`config.mk`:
```
export PLATFORM = ihp-sg13g2
export DESIGN_NAME = lsnn_array_flat
export DESIGN_NICKNAME = d
export VERILOG_FILES = /design/src/rtl/lsnn_pkg.sv /design/src/rtl/lsnn_array_if.sv /design/src/rtl/lsnn_neuron_update.sv /design/src/rtl/lsnn_array.sv /design/src/flat_wrapper.sv
export SDC_FILE = /design/constraint.sdc
export NUM_CORES = 1
export LEC_CHECK = 0
export BUFFER_PORTS_ARGS = -buffer_cell sg13g2_buf_2
export CORE_MARGIN = 35
export CORE_UTILIZATION = 45
export DETAILED_ROUTE_END_ITERATION = 10
export GPL_TIMING_DRIVEN = 0
export SLEW_MARGIN = 40
export SYNTH_ARGS = -nofsm -noshare
export SYNTH_HDL_FRONTEND = slang
export SYNTH_SLANG_ARGS = --single-unit
```
`constraint.sdc`:
```
create_clock -name clk -period 8.3 [get_ports clk]
set_input_delay 0.83 -clock clk [delete_from_list [all_inputs] [get_ports clk]]
set_output_delay 0.83 -clock clk [all_outputs]
set_load 0.01 [all_outputs]
```
`src/rtl/lsnn_pkg.sv`:
```
// Shared constants and helpers for the LSNN neuron array: default parameters,
// index/refractory width derivation and a width-generic saturating add.
package lsnn_pkg;

  localparam int unsigned DEF_N_NEURONS         = 4;
  localparam int unsigned DEF_W                 = 8;
  localparam int unsigned DEF_LEAK_SHIFT        = 1;
  localparam int unsigned DEF_B0                = 8;
  localparam int unsigned DEF_A_INIT            = 8;
  localparam int unsigned DEF_ALPHA_INC         = 2;
  localparam int unsigned DEF_ADAPT_DECAY_SHIFT = 2;
  localparam int unsigned DEF_REFRACT           = 2;

  function automatic int unsigned idx_width(input int unsigned n);
    return (n <= 1) ? 1 : $clog2(n);
  endfunction

  function automatic int unsigned ref_width(input int unsigned r);
    return (r == 0) ? 1 : $clog2(r + 1);
  endfunction

  // Unsigned add clamped at 2^w-1; callers truncate the result to w bits.
  function automatic logic [31:0] sat_add(input logic [31:0] a, input logic [31:0] b,
                                          input int unsigned w);
    logic [32:0] sum;
    logic [32:0] max;
    sum = {1'b0, a} + {1'b0, b};
    max = (33'd1 << w) - 33'd1;
    return 32'((sum > max) ? max : sum);
  endfunction

endpackage

```
`src/rtl/lsnn_array_if.sv`:
```
// Stream interface of the LSNN array: current beats in, per-neuron spike
// results out, plus the per-step spike vector.
interface lsnn_array_if
  import lsnn_pkg::*;
#(
  parameter int unsigned N_NEURONS = DEF_N_NEURONS,
  parameter int unsigned W         = DEF_W,
  parameter int unsigned IDXW      = idx_width(N_NEURONS)
);
  logic                 in_valid;
  logic                 in_ready;
  logic [W-1:0]         in_current;
  logic                 out_valid;
  logic                 out_ready;
  logic                 out_spike;
  logic [IDXW-1:0]      out_idx;
  logic                 out_last;
  logic [W-1:0]         out_thr;
  logic [N_NEURONS-1:0] spike_vec;
  logic                 spike_vec_valid;

  modport master (
    output in_valid, in_current, out_ready,
    input  in_ready, out_valid, out_spike, out_idx, out_last, out_thr,
           spike_vec, spike_vec_valid
  );

  modport slave (
    input  in_valid, in_current, out_ready,
    output in_ready, out_valid, out_spike, out_idx, out_last, out_thr,
           spike_vec, spike_vec_valid
  );
endinterface

```
`src/rtl/lsnn_neuron_update.sv`:
```
// Combinational single-neuron LSNN step: leak, integrate, adaptive threshold,
// refractory handling. Shared by all neurons of the array through an index mux.
module lsnn_neuron_update
  import lsnn_pkg::*;
#(
  parameter int unsigned W                 = DEF_W,
  parameter int unsigned LEAK_SHIFT        = DEF_LEAK_SHIFT,
  parameter int unsigned B0                = DEF_B0,
  parameter int unsigned ALPHA_INC         = DEF_ALPHA_INC,
  parameter int unsigned ADAPT_DECAY_SHIFT = DEF_ADAPT_DECAY_SHIFT,
  parameter int unsigned REFRACT           = DEF_REFRACT,
  parameter int unsigned RW                = ref_width(REFRACT)
) (
  input  logic [W-1:0]  x,
  input  logic [W-1:0]  v,
  input  logic [W-1:0]  a,
  input  logic [RW-1:0] ref_cnt,
  output logic [W-1:0]  v_next,
  output logic [W-1:0]  a_next,
  output logic [RW-1:0] ref_next,
  output logic          spike,
  output logic [W-1:0]  thr
);
  logic [W-1:0] v_dec;
  logic [W-1:0] a_dec;
  logic [W-1:0] v_int;

  always_comb begin
    v_dec    = v - (v >> LEAK_SHIFT);
    a_dec    = a - (a >> ADAPT_DECAY_SHIFT);
    thr      = W'(sat_add(32'(B0), 32'(a), W));
    v_int    = W'(sat_add(32'(x), 32'(v_dec), W));
    spike    = 1'b0;
    v_next   = v_dec;
    a_next   = a_dec;
    ref_next = ref_cnt;
    if (ref_cnt != '0) begin
      ref_next = ref_cnt - RW'(1);
    end else if (v_int >= thr) begin
      spike    = 1'b1;
      v_next   = '0;
      ref_next = RW'(REFRACT);
      a_next   = W'(sat_add(32'(a), 32'(ALPHA_INC), W));
    end else begin
      v_next   = v_int;
    end
  end
endmodule

```
`src/rtl/lsnn_array.sv`:
```
// Time-multiplexed array of adaptive-threshold LIF neurons: one neuron updated
// per accepted beat, one registered result per beat, spike vector per step.
module lsnn_array
  import lsnn_pkg::*;
#(
  parameter int unsigned N_NEURONS         = DEF_N_NEURONS,
  parameter int unsigned W                 = DEF_W,
  parameter int unsigned LEAK_SHIFT        = DEF_LEAK_SHIFT,
  parameter int unsigned B0                = DEF_B0,
  parameter int unsigned A_INIT            = DEF_A_INIT,
  parameter int unsigned ALPHA_INC         = DEF_ALPHA_INC,
  parameter int unsigned ADAPT_DECAY_SHIFT = DEF_ADAPT_DECAY_SHIFT,
  parameter int unsigned REFRACT           = DEF_REFRACT
) (
  input logic         clk,
  input logic         rst_n,
  input logic         clear,
  lsnn_array_if.slave bus
);
  localparam int unsigned IDXW = idx_width(N_NEURONS);
  localparam int unsigned RW   = ref_width(REFRACT);

  logic [W-1:0]         v_mem [N_NEURONS];
  logic [W-1:0]         a_mem [N_NEURONS];
  logic [RW-1:0]        r_mem [N_NEURONS];
  logic [IDXW-1:0]      idx;
  logic [N_NEURONS-1:0] shadow;
  logic [N_NEURONS-1:0] step_vec;

  logic                 out_valid_q, out_spike_q, out_last_q;
  logic [IDXW-1:0]      out_idx_q;
  logic [W-1:0]         out_thr_q;
  logic [N_NEURONS-1:0] spike_vec_q;
  logic                 spike_vec_valid_q;

  logic [W-1:0]  nu_v_next, nu_a_next, nu_thr;
  logic [RW-1:0] nu_ref_next;
  logic          nu_spike;
  logic          in_ready, accept, is_last;

  lsnn_neuron_update #(
    .W                 (W),
    .LEAK_SHIFT        (LEAK_SHIFT),
    .B0                (B0),
    .ALPHA_INC         (ALPHA_INC),
    .ADAPT_DECAY_SHIFT (ADAPT_DECAY_SHIFT),
    .REFRACT           (REFRACT),
    .RW                (RW)
  ) u_update (
    .x        (bus.in_current),
    .v        (v_mem[idx]),
    .a        (a_mem[idx]),
    .ref_cnt  (r_mem[idx]),
    .v_next   (nu_v_next),
    .a_next   (nu_a_next),
    .ref_next (nu_ref_next),
    .spike    (nu_spike),
    .thr      (nu_thr)
  );

  assign in_ready = !clear && (!out_valid_q || bus.out_ready);
  assign accept   = bus.in_valid && in_ready;
  assign is_last  = (idx == IDXW'(N_NEURONS - 1));

  // Step vector including the neuron being updated, so the last bit lands in
  // spike_vec on the same edge that completes the step.
  always_comb begin
    step_vec      = shadow;
    step_vec[idx] = nu_spike;
  end

  always_ff @(posedge clk or negedge rst_n) begin
    if (!rst_n) begin
      for (int unsigned k = 0; k < N_NEURONS; k++) begin
        v_mem[k] <= '0;
        a_mem[k] <= W'(A_INIT);
        r_mem[k] <= '0;
      end
      idx               <= '0;
      shadow            <= '0;
      spike_vec_q       <= '0;
      spike_vec_valid_q <= 1'b0;
      out_valid_q       <= 1'b0;
      out_spike_q       <= 1'b0;
      out_idx_q         <= '0;
      out_last_q        <= 1'b0;
      out_thr_q         <= '0;
    end else if (clear) begin
      for (int unsigned k = 0; k < N_NEURONS; k++) begin
        v_mem[k] <= '0;
        a_mem[k] <= W'(A_INIT);
        r_mem[k] <= '0;
      end
      idx               <= '0;
      shadow            <= '0;
      spike_vec_valid_q <= 1'b0;
      out_valid_q       <= 1'b0;
    end else begin
      spike_vec_valid_q <= 1'b0;
      if (accept) begin
        v_mem[idx]  <= nu_v_next;
        a_mem[idx]  <= nu_a_next;
        r_mem[idx]  <= nu_ref_next;
        out_valid_q <= 1'b1;
        out_spike_q <= nu_spike;
        out_idx_q   <= idx;
        out_last_q  <= is_last;
        out_thr_q   <= nu_thr;
        if (is_last) begin
          spike_vec_q       <= step_vec;
          spike_vec_valid_q <= 1'b1;
          shadow            <= '0;
          idx               <= '0;
        end else begin
          shadow <= step_vec;
          idx    <= idx + IDXW'(1);
        end
      end else if (bus.out_ready) begin
        out_valid_q <= 1'b0;
      end
    end
  end

  assign bus.in_ready        = in_ready;
  assign bus.out_valid       = out_valid_q;
  assign bus.out_spike       = out_spike_q;
  assign bus.out_idx         = out_idx_q;
  assign bus.out_last        = out_last_q;
  assign bus.out_thr         = out_thr_q;
  assign bus.spike_vec       = spike_vec_q;
  assign bus.spike_vec_valid = spike_vec_valid_q;
endmodule
```
`src/flat_wrapper.sv`:
```
// flat-port wrapper written by rule: the top's interface ports become plain ports
module lsnn_array_flat import lsnn_pkg::*;
#(
  parameter int unsigned N_NEURONS         = DEF_N_NEURONS,
  parameter int unsigned W                 = DEF_W,
  parameter int unsigned LEAK_SHIFT        = DEF_LEAK_SHIFT,
  parameter int unsigned B0                = DEF_B0,
  parameter int unsigned A_INIT            = DEF_A_INIT,
  parameter int unsigned ALPHA_INC         = DEF_ALPHA_INC,
  parameter int unsigned ADAPT_DECAY_SHIFT = DEF_ADAPT_DECAY_SHIFT,
  parameter int unsigned REFRACT           = DEF_REFRACT
)
  (clk, rst_n, clear, bus_in_valid, bus_in_current, bus_out_ready, bus_in_ready, bus_out_valid, bus_out_spike, bus_out_idx, bus_out_last, bus_out_thr, bus_spike_vec, bus_spike_vec_valid);
  lsnn_array_if #(.N_NEURONS(N_NEURONS), .W(W)) bus_i ();
  input logic clk;
  input logic rst_n;
  input logic clear;
  input wire logic [$bits(bus_i.in_valid)-1:0] bus_in_valid;
  input wire logic [$bits(bus_i.in_current)-1:0] bus_in_current;
  input wire logic [$bits(bus_i.out_ready)-1:0] bus_out_ready;
  output wire logic [$bits(bus_i.in_ready)-1:0] bus_in_ready;
  output wire logic [$bits(bus_i.out_valid)-1:0] bus_out_valid;
  output wire logic [$bits(bus_i.out_spike)-1:0] bus_out_spike;
  output wire logic [$bits(bus_i.out_idx)-1:0] bus_out_idx;
  output wire logic [$bits(bus_i.out_last)-1:0] bus_out_last;
  output wire logic [$bits(bus_i.out_thr)-1:0] bus_out_thr;
  output wire logic [$bits(bus_i.spike_vec)-1:0] bus_spike_vec;
  output wire logic [$bits(bus_i.spike_vec_valid)-1:0] bus_spike_vec_valid;
  assign bus_i.in_valid = bus_in_valid;
  assign bus_i.in_current = bus_in_current;
  assign bus_i.out_ready = bus_out_ready;
  assign bus_in_ready = bus_i.in_ready;
  assign bus_out_valid = bus_i.out_valid;
  assign bus_out_spike = bus_i.out_spike;
  assign bus_out_idx = bus_i.out_idx;
  assign bus_out_last = bus_i.out_last;
  assign bus_out_thr = bus_i.out_thr;
  assign bus_spike_vec = bus_i.spike_vec;
  assign bus_spike_vec_valid = bus_i.spike_vec_valid;
  lsnn_array #(.N_NEURONS(N_NEURONS), .W(W), .LEAK_SHIFT(LEAK_SHIFT), .B0(B0), .A_INIT(A_INIT), .ALPHA_INC(ALPHA_INC), .ADAPT_DECAY_SHIFT(ADAPT_DECAY_SHIFT), .REFRACT(REFRACT)) u_core (.clk(clk), .rst_n(rst_n), .clear(clear), .bus(bus_i));
endmodule
```
==> results.cfg, run 1 <==
[setup_path]
path_class = register to register
crit_path_start_kind = register
endpoint_kind = register
worstRegToRegCells = 24
worst_ep_required_time_ns = 8.47
arrival_ns = 4.28
critPathMaxFanout = 8

[routing]
drt-initial-drc-count = 288
totalWireLength_mm = 24.2
drc = 0
metal3_length_mm = 11.4
drt_pre_antenna_iters = 4
drt-wirelength-per-cell_um = 31.2
vias = 5268
ant_nets = 0
dr_wl_metal4_mm = 1.17
metal2_length_mm = 11.6
vias_per_cell = 6.82

[placed_design]
dp_cells = 755
place.gp.congestion = 0.494
placed_cell_area_mm2 = 0.0116
pre_cts_slack_ns = 4.20
port_buffers = 28
dp_hpwl_mm = 18.9

[grt]
antenna_found_initial = 0
metal3_usage_pct = 10.7
grt_pass1_wl_mm = 37.1
grt_usage_pct = 6.24
grtUsagemetal2_pct = 14.5
grt_util_metal4_pct = 0.126
grt_overflow_total = 0
grt_pass1_vias = 5423
grt_max_degree = 17
busiest_layer = Metal2

[clock_tree]
hold_buffers = 0
cts_buffers = 17
post-cts-setup-buffers = 0
cts_tree = built
clk_latency_ns = 0.29
clk_pin_slew_ns = 0.03
clk_path_buf_depth = 2
cts_sinks = 95
htree_levels = 4
post_cts_resized = 0
root_buffer = buf_8

[final_layout]
insertedDiodeCount = 0
layout_commonest_cell = dfrbpq_1
post-route-util_pct = 52.5
nets = 787
stdcell_count = 773
drive_above_1_share_pct = 9.18
final_cell_mix = dfrbpq_1 (95), buf_1 (93), o21ai_1 (89), nand2_1 (82), nand2b_1 (45)
final_cell_area_mm2 = 0.0123
area_growth_pct = 12.7

[synth]
ys_ff_latch = 95
syn_area_per_cell_um2 = 16.2
ys_types = 36
synthesis.area_mm2 = 0.0109
synth_comb_area_leader = simple AND/OR/NAND/NOR gates
synth_cells = 674
yosys.area_share.xor_xnor_pct = 3.85
synth_seq_area_share_pct = 42.5
yosys_warnings = 1
synthSimpleGateAreaFrac_pct = 21.8
muxShareOfSynthArea_pct = 12.9
synth_compound_area_share_pct = 13.0
ys.flop_type = dfrbpq_1
synth_nets = 687

[timing]
setup_viol = 0
hold_violations = 0
slew_headroom_pct = 83.1
fin_crit_sh_pct = 49.5
fmaxAchievable_ghz = 0.243
tightest_slew_ns = 0.424
timing_max_transition_violations_final = 0
rsz0062_at_grt = no
drv_fanout = 1
clock_skew_ns = 0.00467
worst_slack_ns = 4.19
fin_crit_ns = 4.11
whs_ns = 0.281
setup_tns_ns = 0

[flow_run]
cap_viol_max_count = 0

[pwr]
peakVddDrop_uv = 2810
finalPower_mw = 1.26
cellLeakagePower_nw = 771
p_per_area_mw_per_mm2 = 102

[die]
num_rows = 40
io_pins = 32
die_width_um = 226
taps = 0
start_util_pct = 46.5
dieArea_mm2 = 0.0510
die_h_um = 226
coreArea_mm2 = 0.0235

[outcome]
violations = fanout limit
status = finished, violations left

[worst_hold_path]
whs_path_depth = 2
hold_class = register to register
## sequential cells by signal, indices dropped and copies added, names as in the netlist
register,flops
u_core.bus.out_thr,8
u_core.shadow,3
u_core.bus.spike_vec_valid,1
u_core.v_mem,32
u_core.r_mem,8
u_core.bus.out_spike,1
u_core.bus.out_valid,1
u_core.idx,2
u_core.bus.out_idx,2
u_core.a_mem,32
u_core.bus.out_last,1
u_core.bus.spike_vec,4
## report_power, final
group | internal, mW | switching (mW)
Combinational | 0.0806 | 0.0961
Clock | 0.289 | 0.140
Sequential | 0.647 | 0.00731
## cells in the mapped netlist, types with 3 or more instances
library cell / number / share of area (%)
nand4_1: 3 / 0.30
buf_8: 4 / 0.86
nand2_1: 82 / 5.4
buf_2: 9 / 0.75
nor2_1: 43 / 2.9
nor4_1: 3 / 0.30
inv_1: 19 / 0.95
nor3_1: 10 / 0.83
a221oi_1: 13 / 1.7
nand3b_1: 5 / 0.58
mux2_1: 36 / 6.0
a22oi_1: 6 / 0.59
xor2_1: 4 / 0.53
and3_1: 5 / 0.58
dfrbpq_1: 95 / 43
buf_1: 40 / 2.7
and2_1: 10 / 0.83
o21ai_1: 89 / 7.4
or2_1: 8 / 0.66
nand2b_1: 45 / 3.7
nand2_2: 3 / 0.30
mux4_1: 20 / 7.0
nor3_2: 3 / 0.45
xnor2_1: 25 / 3.3
nor2b_1: 34 / 2.8
a21oi_1: 24 / 2.0
a21o_1: 9 / 1.0
nand3_1: 13 / 1.1
or3_1: 4 / 0.46
## path summary, 6_finish.rpt
kind                                       start               endpoint  slack, ns
min in group asynchronous                  rst_n       u_core.v_mem[24]       0.91
setup reg to reg                   u_core.idx[0]        u_core.a_mem[4]       4.19
max in group asynchronous                  rst_n       u_core.a_mem[13]       6.79
hold / removal             u_core.bus.out_thr[4]  u_core.bus.out_thr[4]       0.28
setup / recovery                   u_core.idx[0]        u_core.a_mem[4]       4.19
hold reg to reg            u_core.bus.out_thr[4]  u_core.bus.out_thr[4]       0.28
## cells by family after synthesis
| family | count (synthesis) |
|---|---|
| and+or+nand+nor | 276 |
| AOI/OAI and AO/OA | 143 |
| xor gates and xnor gates | 29 |
| muxes | 56 |
| buffers and inverters | 75 |
| DFF | 95 |
## layout make-up
cell class	count	area [um2]
Sequential cell	95	4650
Clock inverter	1	5.44
Multi-Input combinational cell	504	5640
Buffer	56	541
Clock buffer	17	749
Fill cell	1307	11200
Inverter	19	103
Timing Repair Buffer	81	639
## metal layers
metal   vias to the layer above  share of wire (%)
Metal4                        0                4.8
Metal3                      157                 47
Metal5                        -                  0
Metal2                     2490                 48
Metal1                     2621                  -
## critical path, stage by stage, from the launching register on
cell,delay [ns]
dfrbpq_1,0.25
buf_16,0.11
buf_1,0.27
buf_2,0.20
buf_1,0.28
mux4_1,0.24
buf_1,0.11
buf_1,0.15
and2_1,0.11
buf_2,0.10
nor4_1,0.16
or3_1,0.16
a21oi_2,0.10
xnor2_1,0.15
and2_1,0.11
a221oi_1,0.13
buf_2,0.14
a21o_2,0.12
buf_8,0.07
buf_1,0.19
buf_8,0.14
buf_1,0.26
mux2_1,0.30
nand2_1,0.08
o21ai_1,0.05
No activity file was read; power rests on OpenSTA's default activity.
==> run 2, diff against run 1 <==
- PLACE_DENSITY: unset -> 0.65
- clock period: 8.3 -> 3.77 ns (I/O delays scaled with it)
==> results.cfg, run 2 (same netlist as run 1, synthesis figures left out) <==
[final_layout]
reg.largest.list = u_core.a_mem: 32 flops, u_core.v_mem: 32 flops
area_growth_pct = 13.1
final_cell_mix = dfrbpq_1 (95), o21ai_1 (89), buf_1 (87), nand2_1 (82), nand2b_1 (45)
final_cell_area_mm2 = 0.0124
multi_input_area_mm2 = 0.00565
nets = 788
seqCellArea_mm2 = 0.00465
insertedDiodeCount = 0
num-fill-cells = 1304
layout_commonest_cell = dfrbpq_1
drive_above_1_share_pct = 10.2

[die]
start_util_pct = 46.5
die_h_um = 226
num_rows = 40
io_pins = 32
die_width_um = 226
taps = 0
dieArea_mm2 = 0.0510
coreArea_mm2 = 0.0235

[timing]
fmaxAchievable_ghz = 0.284
rsz0062_at_grt = no
clock_skew_ns = 0.0103
fin_crit_ns = 3.52
timing_max_transition_violations_final = 0
slew_headroom_pct = 85.9
fin_crit_sh_pct = 93.3
setup_tns_ns = 0
hold_violations = 0
setup_viol = 0
tightest_slew_ns = 0.353
drv_fanout = 1

[setup_path]
path_class = register to register
critPathMaxFanout = 8
worst_ep_required_time_ns = 3.94
crit_path_start_kind = register
arrival_ns = 3.69
endpoint_kind = register

[clock_tree]
clk_path_buf_depth = 2
hold_buffers = 0
root_buffer = buf_8
cts_buffers = 17
cts_tree = built
clk_pin_slew_ns = 0.03
clk_latency_ns = 0.30
htree_levels = 4
cts_sinks = 95

[pwr]
peakVddDrop_uv = 6250
cellLeakagePower_nw = 770
p_per_area_mw_per_mm2 = 225
finalPower_mw = 2.78

[routing]
metal2_length_mm = 11.7
dr.max_layer_used = Metal4
metal3_length_mm = 11.4
drt-wirelength-per-cell_um = 31.2
totalWireLength_mm = 24.1
dr_wl_metal4_mm = 1.05
drt-initial-drc-count = 289
vias_per_cell = 6.85
drc = 0
drt_pre_antenna_iters = 4
vias = 5305
ant_nets = 0

[grt]
grt_max_degree = 17
antenna_found_initial = 0
grt_overflow_total = 0
grt_pass1_wl_mm = 37.1
grt_usage_pct = 6.24
grt_pass1_vias = 5414

[worst_hold_path]
hold_class = primary input to register

[placed_design]
place.gp.congestion = 0.494
port_buffers = 28
placed_cell_area_mm2 = 0.0116
dp_hpwl_mm = 18.9

[outcome]
status = finished, violations left
violations = fanout limit

[flow_run]
cap_viol_max_count = 0
==> run 2: cell count changes in the layout (fill, tap and decap cells not counted), sizes merged <==
cell	before	now
buf	154	155
==> run 2: worst max-delay path: stages, from the launching register on <==
cell,delay [ns]
dfrbpq_1,0.19
buf_8,0.10
buf_8,0.08
buf_4,0.16
buf_2,0.11
buf_2,0.18
mux4_1,0.19
buf_1,0.08
buf_1,0.14
and2_1,0.12
o21ai_1,0.09
nand4_1,0.15
a21oi_1,0.10
o21ai_1,0.10
a221oi_1,0.24
or4_1,0.14
a221oi_1,0.07
buf_2,0.14
a21o_2,0.14
buf_8,0.08
buf_2,0.12
buf_8,0.10
buf_2,0.15
nand2_1,0.06
and4_1,0.20
mux2_1,0.14
==> run 2: worst paths after layout <==
path	from	endpoint	slack, ns	cells past startpoint
min in group asynchronous	rst_n	u_core.v_mem[24]	0.45	2
max	u_core.idx[1]	u_core.a_mem[11]	0.25	25
min	bus_in_valid	u_core.bus.out_valid	0.26	3
min reg2reg	u_core.bus.out_thr[4]	u_core.bus.out_thr[4]	0.28	2
max reg2reg	u_core.idx[1]	u_core.a_mem[11]	0.25	25
max in group asynchronous	rst_n	u_core.a_mem[13]	2.72	4
==> run 2: metrics by stage <==
| step | util, % | setup slack [ns] | instances | hold slack [ns] |
|---|---|---|---|---|
| after detailed placement | 49.3 | -0.330 | 755 | 0.276 |
| after global placement | 47.6 | 0.683 | 702 | 0.274 |
| after floorplan | - | 1.09 | 674 | 0.272 |
| after CTS | 52.5 | 0.0420 | 774 | 0.254 |
| final | 52.6 | 0.254 | 774 | 0.257 |
| after global routing | 52.6 | 0.0184 | 774 | 0.260 |
==> run 2: metal layers <==
layer	vias up	GRT usage, %
Metal4	0	0.126
Metal2	2517	14.6
Metal1	2617	-
Metal5	-	0
Metal3	171	10.6
==> run 2: where the power goes <==
group | internal (mW) | switching [mW]
sequential | 1.42 | 0.0162
clock | 0.636 | 0.309
combinational | 0.181 | 0.212
==> run 2: area by class of cell <==
cell class	instances	area share, %
timing repair buffer	82	5.45
clock buffer	17	6.06
multi-input combinational	504	45.6
clock inverter	1	0.0440
buffer	56	4.37
sequential	95	37.6
inverter	19	0.836
==> run 2: timing repair <==
action	4_1_cts	5_1_grt
setup buffers	1	0
pin swaps	1	0
gates resized for setup	5	5
endpoints found under the setup margin	31	28
